File: config.mk
export PLATFORM = asap7
export DESIGN_NAME = pdm_cic_sched
export DESIGN_NICKNAME = d
export VERILOG_FILES = /design/src/rtl/pdm_cic_pkg.sv /design/src/rtl/pdm_clkgen.sv /design/src/rtl/pdm_cic_sched.sv
export SDC_FILE = /design/constraint.sdc
export NUM_CORES = 1
export LEC_CHECK = 0
export ABC_AREA = 1
export BUFFER_PORTS_ARGS = -buffer_cell BUFx2_ASAP7_75t_R
export CAP_MARGIN = 20
export CORE_ASPECT_RATIO = 0.75
export CORE_UTILIZATION = 35
export CORNER = TC
export CTS_CLUSTER_SIZE = 25
export DETAILED_ROUTE_END_ITERATION = 12
export PLACE_DENSITY = 0.54
export SLEW_MARGIN = 20
export SYNTH_ARGS = -nofsm -noshare
export SYNTH_HDL_FRONTEND = slang
export SYNTH_SLANG_ARGS = --single-unit
File: constraint.sdc
# times in ps, capacitances in fF
create_clock -name clk_i -period 430 [get_ports clk_i]
set_clock_uncertainty 20 [all_clocks]
set_input_delay 21.5 -clock clk_i [delete_from_list [all_inputs] [get_ports clk_i]]
set_output_delay 21.5 -clock clk_i [all_outputs]
set_load 1 [all_outputs]
File: src/rtl/pdm_cic_pkg.sv
// Shared state encoding and parameter defaults for the stereo PDM / CIC sequencer.
package pdm_cic_pkg;

   localparam int OSR_DEF   = 32;
   localparam int DW_DEF    = 12;
   localparam int DIV_W_DEF = 8;
   localparam int WARM_DEF  = 2;
   localparam int DIV_MIN   = 2;

   typedef enum logic [1:0] {
      ST_IDLE  = 2'd0,
      ST_FLUSH = 2'd1,
      ST_RUN   = 2'd2
   } state_e;

endpackage

File: src/rtl/pdm_clkgen.sv
// PDM microphone clock divider: clamped half-period, re-sampled at every toggle,
// with one-cycle rise/fall strobes marking the toggle cycles.
module pdm_clkgen
   import pdm_cic_pkg::*;
#(
   parameter int DIV_W = DIV_W_DEF
) (
   input  logic             clk_i,
   input  logic             rst_i,
   input  logic             run_i,
   input  logic             clear_i,
   input  logic [DIV_W-1:0] div_i,
   output logic             pdm_clk_o,
   output logic             rise_o,
   output logic             fall_o
);

   logic [DIV_W-1:0] hc_q;
   logic [DIV_W-1:0] hc_d;
   logic [DIV_W-1:0] div_eff_q;
   logic [DIV_W-1:0] div_eff_d;
   logic [DIV_W-1:0] div_cl_s;
   logic             pdm_clk_q;
   logic             pdm_clk_d;
   logic             tog_s;

   assign div_cl_s = (div_i < DIV_W'(DIV_MIN)) ? DIV_W'(DIV_MIN) : div_i;

   always_comb begin
      hc_d      = hc_q;
      div_eff_d = div_eff_q;
      pdm_clk_d = pdm_clk_q;
      tog_s     = 1'b0;
      if (clear_i) begin
         hc_d      = {DIV_W{1'b0}};
         pdm_clk_d = 1'b0;
         div_eff_d = div_cl_s;
      end else if (run_i) begin
         if (hc_q == div_eff_q - DIV_W'(1'b1)) begin
            // New divider value only ever applies to a whole half-period.
            tog_s     = 1'b1;
            hc_d      = {DIV_W{1'b0}};
            pdm_clk_d = ~pdm_clk_q;
            div_eff_d = div_cl_s;
         end else begin
            hc_d = hc_q + DIV_W'(1'b1);
         end
      end else begin
         hc_d      = {DIV_W{1'b0}};
         pdm_clk_d = 1'b0;
      end
   end

   always_ff @(posedge clk_i) begin
      if (rst_i) begin
         hc_q      <= {DIV_W{1'b0}};
         div_eff_q <= DIV_W'(DIV_MIN);
         pdm_clk_q <= 1'b0;
      end else begin
         hc_q      <= hc_d;
         div_eff_q <= div_eff_d;
         pdm_clk_q <= pdm_clk_d;
      end
   end

   assign rise_o    = tog_s & ~pdm_clk_q;
   assign fall_o    = tog_s &  pdm_clk_q;
   assign pdm_clk_o = pdm_clk_q;

endmodule

File: src/rtl/pdm_cic_sched.sv
// Stereo PDM front-end: sequences two CIC decimators, demuxes L/R bits, discards
// warm-up frames and presents one sample pair per OSR PDM periods on valid/ready.
module pdm_cic_sched
   import pdm_cic_pkg::*;
#(
   parameter int OSR   = OSR_DEF,
   parameter int DW    = DW_DEF,
   parameter int DIV_W = DIV_W_DEF,
   parameter int WARM  = WARM_DEF
) (
   input  logic             clk_i,
   input  logic             rst_i,
   input  logic             en_i,
   input  logic [DIV_W-1:0] div_i,
   output logic             pdm_clk_o,
   input  logic             pdm_dat_i,
   output logic             cic_rst_o,
   output logic             cic_din_l_o,
   output logic             cic_din_r_o,
   output logic             cic_we_l_o,
   output logic             cic_we_r_o,
   input  logic [DW-1:0]    cic_out_l_i,
   input  logic [DW-1:0]    cic_out_r_i,
   output logic [DW-1:0]    smp_l_o,
   output logic [DW-1:0]    smp_r_o,
   output logic             smp_valid_o,
   input  logic             smp_ready_i,
   output logic             overrun_o,
   input  logic             clr_ovr_i
);

   localparam int BIT_W  = $clog2(OSR);
   localparam int WARM_W = $clog2(WARM + 1);

   state_e            state_q;
   state_e            state_d;
   logic              run_s;
   logic              clear_s;
   logic              rise_s;
   logic              fall_s;
   logic              last_bit_s;
   logic              capture_s;
   logic              xfer_s;
   logic              ovr_set_s;

   logic              din_l_q;
   logic              din_l_d;
   logic              din_r_q;
   logic              din_r_d;
   logic              we_l_q;
   logic              we_l_d;
   logic              we_r_q;
   logic              we_r_d;
   logic              cic_rst_q;
   logic              cic_rst_d;
   logic [BIT_W-1:0]  bit_cnt_q;
   logic [BIT_W-1:0]  bit_cnt_d;
   logic              trig_q;
   logic              trig_d;
   logic [WARM_W-1:0] warm_q;
   logic [WARM_W-1:0] warm_d;
   logic [DW-1:0]     smp_l_q;
   logic [DW-1:0]     smp_l_d;
   logic [DW-1:0]     smp_r_q;
   logic [DW-1:0]     smp_r_d;
   logic              valid_q;
   logic              valid_d;
   logic              ovr_q;
   logic              ovr_d;

   // Dropping en stops the clock and strobes in the same cycle it is seen.
   assign run_s      = (state_q == ST_RUN) && en_i;
   assign clear_s    = (state_q == ST_FLUSH);
   assign last_bit_s = (bit_cnt_q == BIT_W'(OSR - 1));
   assign xfer_s     = valid_q & smp_ready_i;

   pdm_clkgen #(
      .DIV_W (DIV_W)
   ) u_clkgen (
      .clk_i     (clk_i),
      .rst_i     (rst_i),
      .run_i     (run_s),
      .clear_i   (clear_s),
      .div_i     (div_i),
      .pdm_clk_o (pdm_clk_o),
      .rise_o    (rise_s),
      .fall_o    (fall_s)
   );

   always_comb begin
      state_d = state_q;
      case (state_q)
         ST_IDLE: begin
            if (en_i) begin
               state_d = ST_FLUSH;
            end else begin
               state_d = ST_IDLE;
            end
         end
         ST_FLUSH: begin
            state_d = ST_RUN;
         end
         ST_RUN: begin
            if (!en_i) begin
               state_d = ST_IDLE;
            end else begin
               state_d = ST_RUN;
            end
         end
         default: begin
            state_d = ST_IDLE;
         end
      endcase
   end

   always_comb begin
      din_l_d   = din_l_q;
      din_r_d   = din_r_q;
      we_l_d    = rise_s;
      we_r_d    = fall_s;
      cic_rst_d = (state_d != ST_RUN);
      if (rise_s) begin
         din_l_d = pdm_dat_i;
      end else begin
         din_l_d = din_l_q;
      end
      if (fall_s) begin
         din_r_d = pdm_dat_i;
      end else begin
         din_r_d = din_r_q;
      end
   end

   always_comb begin
      bit_cnt_d = bit_cnt_q;
      warm_d    = warm_q;
      trig_d    = 1'b0;
      capture_s = 1'b0;
      if (clear_s) begin
         bit_cnt_d = {BIT_W{1'b0}};
         warm_d    = {WARM_W{1'b0}};
      end else begin
         if (we_r_q) begin
            // Both CIC outputs are settled the cycle after the last right write.
            trig_d = last_bit_s;
            if (last_bit_s) begin
               bit_cnt_d = {BIT_W{1'b0}};
            end else begin
               bit_cnt_d = bit_cnt_q + BIT_W'(1'b1);
            end
         end else begin
            bit_cnt_d = bit_cnt_q;
         end
         if (trig_q) begin
            if (warm_q < WARM_W'(WARM)) begin
               warm_d = warm_q + WARM_W'(1'b1);
            end else begin
               capture_s = 1'b1;
            end
         end else begin
            warm_d = warm_q;
         end
      end
   end

   always_comb begin
      smp_l_d   = smp_l_q;
      smp_r_d   = smp_r_q;
      valid_d   = valid_q;
      ovr_set_s = 1'b0;
      if (capture_s) begin
         if (valid_q && !smp_ready_i) begin
            ovr_set_s = 1'b1;
            valid_d   = 1'b1;
         end else begin
            smp_l_d = cic_out_l_i;
            smp_r_d = cic_out_r_i;
            valid_d = 1'b1;
         end
      end else if (xfer_s) begin
         valid_d = 1'b0;
      end else begin
         valid_d = valid_q;
      end
      if (ovr_set_s) begin
         ovr_d = 1'b1;
      end else if (clr_ovr_i) begin
         ovr_d = 1'b0;
      end else begin
         ovr_d = ovr_q;
      end
   end

   always_ff @(posedge clk_i) begin
      if (rst_i) begin
         state_q   <= ST_IDLE;
         din_l_q   <= 1'b0;
         din_r_q   <= 1'b0;
         we_l_q    <= 1'b0;
         we_r_q    <= 1'b0;
         cic_rst_q <= 1'b1;
         bit_cnt_q <= {BIT_W{1'b0}};
         trig_q    <= 1'b0;
         warm_q    <= {WARM_W{1'b0}};
         smp_l_q   <= {DW{1'b0}};
         smp_r_q   <= {DW{1'b0}};
         valid_q   <= 1'b0;
         ovr_q     <= 1'b0;
      end else begin
         state_q   <= state_d;
         din_l_q   <= din_l_d;
         din_r_q   <= din_r_d;
         we_l_q    <= we_l_d;
         we_r_q    <= we_r_d;
         cic_rst_q <= cic_rst_d;
         bit_cnt_q <= bit_cnt_d;
         trig_q    <= trig_d;
         warm_q    <= warm_d;
         smp_l_q   <= smp_l_d;
         smp_r_q   <= smp_r_d;
         valid_q   <= valid_d;
         ovr_q     <= ovr_d;
      end
   end

   assign cic_rst_o   = cic_rst_q;
   assign cic_din_l_o = din_l_q;
   assign cic_din_r_o = din_r_q;
   assign cic_we_l_o  = we_l_q;
   assign cic_we_r_o  = we_r_q;
   assign smp_l_o     = smp_l_q;
   assign smp_r_o     = smp_r_q;
   assign smp_valid_o = valid_q;
   assign overrun_o   = ovr_q;

endmodule

==> results of run 1 <==
-- per-layer routing --
metal | up-vias | global-route usage
M1 | 1321 | -
M2 | 1582 | 0.142
M3 | 131 | 0.103
M4 | 49 | 0.0405
M5 | 0 | 0.0259
M6 | 0 | 0
M7 | - | 0
-- worst register-to-register path, stage by stage (launching register included) --
cell and delay [ps]:
DFFHQNx1 82, NAND3x2 49, XOR2x1 38, XOR2x1 28, NOR2x1 20, NAND3x2 22, NOR2x2 16, AOI21x1 14
BUFx3 35, OAI21x1 20, BUFx2 26, NOR2x2 9
-- layout by cell type (no fill, tap or decap), types with 3 or more instances in the layout --
| cell | netlist | layout |
|---|---|---|
| INVx1 | 72 | 72 |
| OA211x2 | 24 | 24 |
| OAI21x1 | 15 | 15 |
| XNOR2x2 | 3 | 3 |
| AND3x1 | 15 | 15 |
| OR3x1 | 25 | 25 |
| BUFx4 | 0 | 9 |
| AO21x1 | 7 | 7 |
| AND2x2 | 12 | 12 |
| NOR2x1 | 27 | 27 |
| OA21x2 | 8 | 8 |
| BUFx2 | 8 | 126 |
| BUFx4f | 1 | 3 |
| BUFx3 | 1 | 4 |
| DFFHQNx1 | 58 | 58 |
| NAND3x1 | 8 | 8 |
| NOR2x2 | 4 | 4 |
| NAND2x1 | 22 | 22 |
| AOI21x1 | 8 | 8 |
| XOR2x2 | 5 | 5 |
-- how the worst max path moves through the flow --
| stage | start | endpoint | slack [ps] |
|---|---|---|---|
| after floorplan | u_clkgen.div_eff_q[0] | u_clkgen.div_eff_q[6] | 82 |
| after global placement | u_clkgen.div_eff_q[1] | u_clkgen.div_eff_q[6] | 59 |
| after detailed placement | u_clkgen.div_eff_q[1] | u_clkgen.div_eff_q[7] | 56 |
| after CTS | u_clkgen.div_eff_q[1] | u_clkgen.div_eff_q[6] | 41 |
| after global routing | u_clkgen.div_eff_q[1] | u_clkgen.div_eff_q[6] | 24 |
| final | u_clkgen.div_eff_q[1] | u_clkgen.div_eff_q[6] | 40 |
-- power by group through the flow --
stage	Sequential, mW	Clock [mW]	Combinational (mW)
after floorplan	0.171	0	0.0317
after global placement	0.172	0	0.0385
after detailed placement	0.172	0	0.0388
after CTS	0.165	0.124	0.0474
after global routing	0.165	0.128	0.0495
final	0.165	0.120	0.0471
-- state kept, by name (all words and copies together), names as in the netlist, 2 cells and up --
| register | cells |
|---|---|
| smp_l_o | 12 |
| smp_r_o | 12 |
| u_clkgen.div_eff_q | 8 |
| u_clkgen.hc_q | 8 |
| bit_cnt_q | 5 |
| state_q | 2 |
| warm_q | 2 |
-- cell families after synthesis --
kind of cell	count (synthesis)	synth area share
flops	58	0.402
xor+xnor	10	0.0388
buf+inv	85	0.104
simple gates	121	0.288
compound gates	63	0.168
-- layout make-up --
cell class | count | area, um2 | area share
clock buffer | 14 | 1.55 | 0.0287
clock inverter | 1 | 0.0729 | 0.00135
inverter | 72 | 3.15 | 0.0584
multi-input combinational | 194 | 20.8 | 0.386
sequential | 58 | 16.9 | 0.314
tap | 68 | 1.98 | 0.0368
timing repair buffer | 129 | 9.46 | 0.176
-- timing repair --
item,in CTS,in global routing
endpoints found under the hold margin,40,0
setup endpoints to repair,0,0
hold buffers,56,0
setup buffers,0,0
-- stage by stage --
step	hold slack (ps)	worst slack [ps]	utilization	cell area [um2]
2_1_floorplan	5.56	81.9	-	42.1
3_3_place_gp	24.9	58.5	0.417	48.2
3_5_place_dp	25.4	55.6	0.417	48.2
4_1_cts	0.437	40.9	0.467	53.9
5_1_grt	0.745	23.8	0.467	53.9
6_report	1.92	40.5	0.467	53.9
==> PnR_summary.wiki, run 1 <==
{| class="wikitable"
! Metric !! Value
|-
| Result of the run || finished, final reports clean
|-
| Fmax || 2570 MHz
|-
| Core area || 116 um2
|-
| Post-DR vias/cell || 5.75
|-
| Number of nets still failing antenna checks after routing || 0
|-
| Minimum setup slack among reg-to-reg paths || 40 ps
|-
| Crit Path Category || flop to flop
|-
| Library cell with the highest instance count after synthesis || INVx1
|-
| DPL Wire Length || 586 um
|-
| H-tree lvl count || 3
|-
| Share of the clock period used by the worst path after layout || 0.906
|-
| Count of different cell masters after synthesis || 27
|-
| Number of cells on the worst reg-to-reg path || 11
|-
| Number of global-route vias before repair || 3043
|-
| Sum of negative setup slack || 0 ps
|-
| Internal power component || 249 uW
|-
| Remaining design rule violation count || 0
|-
| Part of the power in combinational logic || 0.142
|-
| Cell breakdown of the critical path || NAND3x2, XOR2x1, XOR2x1, NOR2x1, NAND3x2, NOR2x2, AOI21x1, BUFx3, OAI21x1, BUFx2, NOR2x2
|-
| Die span in y || 11.5 um
|-
| TritonCTS clock tree || built
|-
| Final net count || 502
|-
| Min Tclk post-route || 390 ps
|-
| Maximum fanout along the worst path || 15
|-
| Static Leakage || 50.3 nW
|-
| Root Driver || BUFx4
|-
| Gate count after technology mapping || 337
|-
| End point of the worst hold path || u_clkgen.pdm_clk_o
|-
| Clock latency on the worst-skew pair || 61 ps
|-
| Cell taking the most area after synthesis || DFFHQNx1
|-
| Fraction of layout cells with a size suffix above 1 || 0.436
|-
| CTS Sinks || 58
|-
| Final hold violation count || 0
|-
| RSZ-0062 raised after global routing || no
|-
| Number of diodes added for antenna fixing || 0
|-
| Clock input transition at the sequential cells of the worst setup and hold paths || 20 ps
|-
| # resized after CTS || 0
|-
| Setup crit start kind || flop
|-
| Total wire length || 814 um
|-
| DRT M2 WL || 355 um
|-
| Largest net degree at the start of global routing || 36
|-
| Longest individual stage delay on the worst path || 82 ps
|-
| #FFs+latches synth || 58
|-
| WP depth || 11
|-
| Count of non-filler cells in the finished layout || 536
|-
| Total routing resource utilization after global routing || 0.0625
|-
| Most frequently used flop master after synthesis || DFFHQNx1
|-
| Sequential fraction of design power || 0.498
|-
| Average wire per cell in the routed design || 1.52 um
|-
| Switching Fraction || 0.251
|-
| Worst path bufs/invs || 2
|-
| Switching component of the power || 83.4 uW
|-
| Portion of synthesized cell area occupied by the leading cell type || 0.402
|-
| Via count || 3083
|-
| Fillers || 627
|-
| Number of rows in the core area || 34
|-
| Fin. max-slew vios || 0
|-
| First-pass GRT wire length || 1.35 mm
|-
| Cell type group with the largest total delay on the critical path || simple AND/OR/NAND/NOR gates
|-
| DP Cell Count || 465
|-
| Top area cells in the synthesized netlist || DFFHQNx1 (40%), INVx1 (7.5%), OA211x2 (6.7%), NOR2x1 (5.6%), OR3x1 (5.2%)
|-
| Synth Net Count || 375
|-
| Total power divided by cell area || 6160 mW/mm2
|-
| Worst Min Path Start || rst_i
|-
| Area added between synthesis and finish || 28.1%
|-
| Iter 0 DRT Violations || 57
|-
| Worst Tran Pin Value || 158 ps
|-
| I/O Pins || 70
|-
| Startpoint of the worst register-to-register path || u_clkgen.div_eff_q[1]
|-
| Fraction of registers with async set or reset after synthesis || 0
|-
| Number of endpoints failing setup at the final stage || 0
|-
| Number of buffers inserted during clock tree synthesis || 9
|-
| Mean Syn Cell Area || 0.125 um2
|-
| Starting density of the core || 0.364
|-
| Synthesis Warnings || 1
|-
| Cell depth of the worst hold path || 4
|-
| Worst Path Required || 459 ps
|-
| Uppermost routed layer || M5
|-
| Critical Path Slowest Stage Cell || DFFHQNx1
|-
| Endpoint type of the worst setup path || flop
|-
| Floorplan die width || 14.7 um
|-
| Most frequent cells after synthesis || INVx1 (72), DFFHQNx1 (58), NOR2x1 (27)
|-
| Max cap viols || 0
|-
| Clock buffer depth || 2
|-
| M4 wirelength from detailed routing || 82 um
|-
| Clock share of power || 0.360
|-
| Worst slew margin || 0.507
|-
| Worst min path class || input port to flop
|-
| Synthesized area || 42.1 um2
|-
| GPL Wtd Cong || 0.549
|-
| Number of buffers added on ports || 69
|-
| Overall overflow remaining after global route || 0
|-
| Pre-Repair DR Iteration Count || 3
|-
| M3 wire len || 331 um
|-
| Seq/Total Area, Yosys || 0.402
|-
| Worst vdd rail ir drop || 1.71 mV
|-
| Data arrival time at the worst-slack endpoint || 418 ps
|-
| Total power of the final layout || 332 uW
|-
| Die Area || 169 um2
|-
| Reg-to-Reg End || u_clkgen.div_eff_q[6]
|}
(Power assumes the default switching activity.)
==> inputs of run 2 (changes only) <==
--- a/config.mk
+++ b/config.mk
@@ -8,7 +8,6 @@
 export ABC_AREA = 1
 export BUFFER_PORTS_ARGS = -buffer_cell BUFx2_ASAP7_75t_R
 export CAP_MARGIN = 20
-export CORE_ASPECT_RATIO = 0.75
 export CORE_UTILIZATION = 35
 export CORNER = TC
 export CTS_CLUSTER_SIZE = 25
==> constraint.sdc (replaced) <==
# times in ps, capacitances in fF
create_clock -name clk_i -period 430 [get_ports clk_i]
set_clock_uncertainty 20 [all_clocks]
set_input_delay 43 -clock clk_i [delete_from_list [all_inputs] [get_ports clk_i]]
set_output_delay 43 -clock clk_i [all_outputs]
set_load 1 [all_outputs]
==> run 2 against run 1 <==
Compared with the run above: combinational power shrank 15%; via count shrank 6.4%; critical path depth shrank 1; largest power group unchanged; highest routed layer unchanged.
==> PnR_summary.wiki, run 2 (synthesized netlist as in run 1, its figures left out) <==
{| class="wikitable"
! Metric !! Value
|-
| Floorplan die width || 13.0 um (-12%)
|-
| Cell type group with the largest total delay on the critical path || simple AND/OR/NAND/NOR gates
|-
| Cell breakdown of the critical path || NAND3x2, XOR2x1, XOR2x1, NOR2x1, NAND3x2, NOR2x2, AOI21x1, BUFx3, AND2x2, NOR2x1
|-
| Total wire length || 766 um (-5.9%)
|-
| Fmax || 2680 MHz (+4.2%)
|-
| Critical Path Slowest Stage Cell || DFFHQNx1
|-
| Longest individual stage delay on the worst path || 82 ps (about the same)
|-
| First-pass GRT wire length || 1.27 mm (-5.8%)
|-
| Final net count || 458 (-8.8%)
|-
| DPL Wire Length || 576 um (-1.7%)
|-
| Hold buffer count at CTS || 12 (-79%)
|-
| Overall overflow remaining after global route || 0 (unchanged)
|-
| Static Leakage || 47.3 nW (-6.0%)
|-
| Worst path bufs/invs || 1 (-1)
|-
| Fillers || 604 (-3.7%)
|-
| GPL Wtd Cong || 0.528 (-3.7%)
|-
| Number of buffers inserted during clock tree synthesis || 9 (unchanged)
|-
| Data arrival time at the worst-slack endpoint || 408 ps (-10 ps)
|-
| Worst Path Required || 464 ps (+6 ps)
|-
| Clock latency on the worst-skew pair || 60 ps (about the same)
|-
| RSZ-0062 raised after global routing || no
|-
| Clock buffer depth || 2 (unchanged)
|-
| Share of the clock period used by the worst path after layout || 0.869 (-0.0366)
|-
| Number of buffers added on ports || 69 (unchanged)
|-
| Total routing resource utilization after global routing || 0.0597 (-0.00283)
|-
| Number of endpoints failing setup at the final stage || 0 (unchanged)
|-
| Number of rows in the core area || 40 (+18%)
|-
| Maximum fanout along the worst path || 15 (unchanged)
|-
| Post-CTS setup buffers || 0 (unchanged)
|-
| Worst vdd rail ir drop || 1.88 mV (+10%)
|-
| Pre-Repair DR Iteration Count || 4 (+1)
|-
| Area added between synthesis and finish || 21.4%
|-
| Most frequent cells in the layout || BUFx2 (83), INVx1 (72), DFFHQNx1 (58), NOR2x1 (27), OR3x1 (25)
|-
| Min Tclk post-route || 374 ps (-15.7 ps)
|-
| Largest net degree at the start of global routing || 36 (unchanged)
|-
| Leading cell type in the layout, fill and taps excluded || BUFx2
|-
| Worst Tran Pin Value || 154 ps (-3.50 ps)
|-
| Post-DR vias/cell || 5.72 (-0.48%)
|-
| Sum of negative setup slack || 0 ps (unchanged)
|-
| H-tree lvl count || 3 (unchanged)
|-
| Clock input transition at the sequential cells of the worst setup and hold paths || 19 ps (about the same)
|-
| Starting density of the core || 0.357 (-0.00712)
|-
| Worst min path class || input port to flop
|-
| Number of diodes added for antenna fixing || 0 (unchanged)
|-
| Fin. max-slew vios || 0 (unchanged)
|-
| Iter 0 DRT Violations || 80 (+40%)
|-
| Endpoint type of the worst setup path || flop
|-
| TritonCTS clock tree || built
|-
| Remaining design rule violation count || 0 (unchanged)
|-
| # resized after CTS || 0 (unchanged)
|-
| Core area || 118 um2 (+2.0%)
|-
| Average wire per cell in the routed design || 1.52 um (about the same)
|-
| I/O Pins || 70 (unchanged)
|-
| Die Area || 168 um2 (-0.27%)
|-
| Final hold violation count || 0 (unchanged)
|-
| Result of the run || finished, final reports clean
|-
| Total power divided by cell area || 6430 mW/mm2 (+4.3%)
|-
| Fraction of layout cells with a size suffix above 1 || 0.377 (-0.0585)
|-
| Number of global-route vias before repair || 2827 (-7.1%)
|-
| Die span in y || 13.0 um (+13%)
|-
| Setup crit start kind || flop
|-
| Number of nets still failing antenna checks after routing || 0 (unchanged)
|-
| Via count || 2885 (-6.4%)
|-
| CTS Sinks || 58 (unchanged)
|-
| Max cap viols || 0 (unchanged)
|-
| Worst Hold Slack || 3.62 ps (+1.70 ps)
|-
| Root Driver || BUFx4
|-
| Crit Path Category || flop to flop
|-
| Worst slew margin || 0.518 (+0.0109)
|}
-- run 2: changes by cell type in the layout (fill, tap and decap cells not counted), sizes merged --
cell  before  now
BUF      143   99
-- run 2: tightest hold or removal path, stage by stage --
cell and delay (ps):
BUFx2 13, BUFx2 29, AOI21x1 12
-- run 2: final cells by class --
class	instances	area [um2]	share of cell area
multi-input combinational	194	20.8	0.407
sequential	58	16.9	0.331
timing repair buffer	85	6.25	0.122
inverter	72	3.15	0.0616
tap	80	2.33	0.0456
clock buffer	14	1.59	0.0311
clock inverter	1	0.0729	0.00143
-- run 2: through the flow --
step | instance area, um2 | instances | total power, mW | setup slack (ps) | util
detailed placement | 48.6 | 477 | 0.211 | 55.6 | 0.412
global placement | 48.6 | 477 | 0.210 | 60.2 | 0.412
global route | 51.1 | 504 | 0.340 | 40.0 | 0.434
floorplan | 42.1 | 337 | 0.203 | 81.9 | -
finish | 51.1 | 504 | 0.328 | 56.2 | 0.434
CTS | 51.1 | 504 | 0.331 | 55.8 | 0.434
-- run 2: worst paths after layout --
path | startpoint | endpoint | slack, ps | cells past startpoint
hold / removal | rst_i | cic_din_r_o | 4 | 3
hold reg to reg | state_q[1] | state_q[0] | 37 | 1
setup reg to reg | u_clkgen.div_eff_q[1] | u_clkgen.div_eff_q[5] | 56 | 10
setup / recovery | u_clkgen.div_eff_q[1] | u_clkgen.div_eff_q[5] | 56 | 10
-- run 2: power breakdown --
group / internal, mW / switching, mW / leakage (nW) / total [mW]
combinational: 0.0185 / 0.0217 / 32.5 / 0.0402
clock: 0.0665 / 0.0563 / 2.04 / 0.123
sequential: 0.162 / 0.00323 / 12.7 / 0.165
total: 0.247 / 0.0812 / 47.3 / 0.328
-- run 2: per-layer routing --
metal,up-vias,global-route usage,routed length (um)
M1,1233,-,-
M2,1478,0.137,332
M3,135,0.103,324
M4,39,0.0299,78
M5,0,0.0257,30
M6,0,0,0
M7,-,0,0
==> inputs of run 3 (changes only) <==
--- a/config.mk
+++ b/config.mk
@@ -8,11 +8,14 @@
 export ABC_AREA = 1
 export BUFFER_PORTS_ARGS = -buffer_cell BUFx2_ASAP7_75t_R
 export CAP_MARGIN = 20
+export CORE_MARGIN = 2
 export CORE_UTILIZATION = 35
 export CORNER = TC
 export CTS_CLUSTER_SIZE = 25
 export DETAILED_ROUTE_END_ITERATION = 12
+export GPL_ROUTABILITY_DRIVEN = 0
 export PLACE_DENSITY = 0.54
+export SETUP_SLACK_MARGIN = 10.0
 export SLEW_MARGIN = 20
 export SYNTH_ARGS = -nofsm -noshare
 export SYNTH_HDL_FRONTEND = slang
==> run 3 against run 2 <==
Compared with the run above: largest power group unchanged; critical path type unchanged; routed wire length up 9.9%; highest routed layer unchanged; largest cell class unchanged; die area up 33%; count of clock-buffer cells in the layout unchanged; global-route usage shrank 1.3 points; combinational power barely moved; non-clock buffer count increased by 1; sequential share of layout area barely moved; setup slack got worse by 1.3 ps; worst hold slack lost 1.3 ps.
==> PnR_summary.wiki, run 3 (synthesized netlist as in run 1, its figures left out) <==
{| class="wikitable"
! Metric !! Value
|-
| Result of the run || finished, final reports clean
|-
| Die Area || 224 um2 (+33%)
|-
| Fin. max-slew vios || 0 (unchanged)
|-
| Total wire length || 842 um (+9.9%)
|-
| Overall overflow remaining after global route || 0 (unchanged)
|-
| First-pass GRT wire length || 1.35 mm (+5.7%)
|-
| DPL Wire Length || 641 um (+11%)
|-
| Cell type group with the largest total delay on the critical path || simple AND/OR/NAND/NOR gates
|-
| Average wire per cell in the routed design || 1.67 um (+9.7%)
|-
| Cell breakdown of the critical path || NAND3x2, XOR2x1, XOR2x1, NOR2x1, NAND3x2, NOR2x2, AOI21x1, BUFx3, OAI21x1, NOR2x2
|-
| Largest net degree at the start of global routing || 36 (unchanged)
|-
| RSZ-0062 raised after global routing || no
|-
| Post-DR vias/cell || 5.76 (+0.70%)
|-
| Floorplan die width || 15.0 um (+15%)
|-
| Clock latency on the worst-skew pair || 61 ps (about the same)
|-
| Total routing resource utilization after global routing || 0.0465 (-0.0132)
|-
| Min Tclk post-route || 375 ps (+1.32 ps)
|-
| Clock buffer depth || 2 (unchanged)
|-
| Number of rows in the core area || 40 (unchanged)
|-
| Worst Path Required || 458 ps (-7 ps)
|-
| Crit Path Category || flop to flop
|-
| Number of endpoints failing setup at the final stage || 0 (unchanged)
|-
| Endpoint type of the worst setup path || flop
|-
| Final setup margin || 54.9 ps (-1.32 ps)
|-
| Fillers || 632 (+4.6%)
|-
| Root Driver || BUFx4
|-
| Worst min path class || input port to flop
|-
| Worst slew margin || 0.501 (-0.0169)
|-
| Critical Path Slowest Stage Cell || DFFHQNx1
|-
| Sum of negative setup slack || 0 ps (unchanged)
|-
| Pre-Repair DR Iteration Count || 2 (-2)
|-
| Fraction of layout cells with a size suffix above 1 || 0.379 (+0.00147)
|-
| Static Leakage || 47.3 nW (+0.14%)
|-
| Setup crit start kind || flop
|-
| M4 wirelength from detailed routing || 102 um (+31%)
|-
| Number of nets still failing antenna checks after routing || 0 (unchanged)
|-
| I/O Pins || 70 (unchanged)
|-
| Max cap viols || 0 (unchanged)
|-
| Number of buffers inserted during clock tree synthesis || 9 (unchanged)
|-
| Worst path bufs/invs || 1 (unchanged)
|-
| Core area || 118 um2 (unchanged)
|-
| Placement Setup Slack || 54.1 ps (-1.49 ps)
|-
| Data arrival time at the worst-slack endpoint || 403 ps (-5 ps)
|-
| Remaining design rule violation count || 0 (unchanged)
|-
| H-tree lvl count || 3 (unchanged)
|-
| Total power divided by cell area || 6420 mW/mm2 (about the same)
|-
| Final hold violation count || 0 (unchanged)
|-
| Number of global-route vias before repair || 2792 (-1.2%)
|-
| DRT M2 WL || 350 um (+5.4%)
|-
| Fmax || 2670 MHz (-0.35%)
|-
| Leading cell type in the layout, fill and taps excluded || BUFx2
|-
| # resized after CTS || 0 (unchanged)
|-
| Number of diodes added for antenna fixing || 0 (unchanged)
|-
| Via count || 2911 (+0.90%)
|-
| M3 wire len || 335 um (+3.4%)
|-
| Maximum fanout along the worst path || 15 (unchanged)
|-
| TritonCTS clock tree || built
|-
| Worst Tran Pin Value || 160 ps (+5.41 ps)
|-
| Area added between synthesis and finish || 21.6%
|-
| Worst vdd rail ir drop || 2.80 mV (+49%)
|-
| Clock input transition at the sequential cells of the worst setup and hold paths || 20 ps (about the same)
|-
| Final net count || 459 (+0.22%)
|-
| Starting density of the core || 0.357 (unchanged)
|-
| Share of the clock period used by the worst path after layout || 0.872 (+0.00306)
|-
| Number of buffers added on ports || 69 (unchanged)
|-
| Longest individual stage delay on the worst path || 81 ps (about the same)
|-
| Most frequent cells in the layout || BUFx2 (84), INVx1 (72), DFFHQNx1 (58), NOR2x1 (27), OR3x1 (25)
|-
| CTS Sinks || 58 (unchanged)
|-
| Iter 0 DRT Violations || 60 (-25%)
|-
| Die span in y || 15.0 um (+15%)
|}
-- run 3: cell count changes in the layout (fill, tap and decap cells not counted), sizes merged --
cell / change
BUF: +1
-- run 3: power breakdown --
group,switching (mW),internal [mW]
registers,0.00322,0.162
logic,0.0217,0.0186
clock network,0.0563,0.0665
total,0.0813,0.247
-- run 3: stage by stage --
stage | hold slack [ps] | power (mW) | util | cell area, um2 | cells
floorplan | 27.1 | 0.203 | - | 42.1 | 337
global placement | 35.9 | 0.210 | 0.412 | 48.6 | 477
detailed placement | 37.4 | 0.211 | 0.412 | 48.6 | 477
CTS | 0.346 | 0.332 | 0.434 | 51.2 | 505
global route | 0.135 | 0.339 | 0.434 | 51.2 | 505
finish | 2.34 | 0.329 | 0.434 | 51.2 | 505
-- run 3: layout make-up --
| type | count | area (um2) | area share |
|---|---|---|---|
| flip-flops and latches | 58 | 16.9 | 0.330 |
| well taps | 80 | 2.33 | 0.0456 |
| clock buffers | 14 | 1.59 | 0.0311 |
| repair buffers | 86 | 6.33 | 0.124 |
| clock inverters | 1 | 0.0729 | 0.00142 |
| inverters | 72 | 3.15 | 0.0615 |
| multi-input cells | 194 | 20.8 | 0.406 |
-- run 3: worst reg2reg max path, stage by stage, from the launching register on --
cell and delay (ps):
DFFHQNx1 81, NAND3x2 49, XOR2x1 38, XOR2x1 28, NOR2x1 20, NAND3x2 22
NOR2x2 16, AOI21x1 14, BUFx3 36, OAI21x1 25, NOR2x2 13
-- run 3: per-layer routing --
| metal | part of all wire | global-route usage |
|---|---|---|
| M2 | 0.42 | 0.0982 |
| M3 | 0.40 | 0.0733 |
| M4 | 0.12 | 0.0348 |
| M5 | 0.063 | 0.0264 |
| M6 | 0 | 0 |
| M7 | 0 | 0 |
-- run 3: path summary, 6_finish.rpt --
check        cells after the start  slack [ps]                   from                    end
max                             10          55  u_clkgen.div_eff_q[1]  u_clkgen.div_eff_q[6]
min                              4           2              clr_ovr_i              overrun_o
max reg2reg                     10          55  u_clkgen.div_eff_q[1]  u_clkgen.div_eff_q[6]
min reg2reg                      1          37             state_q[1]             state_q[0]
-- run 3: timing repair --
action	CTS	global route
setup buffers	0	0
hold buffers	13	0
hold endpoints to repair	14	0
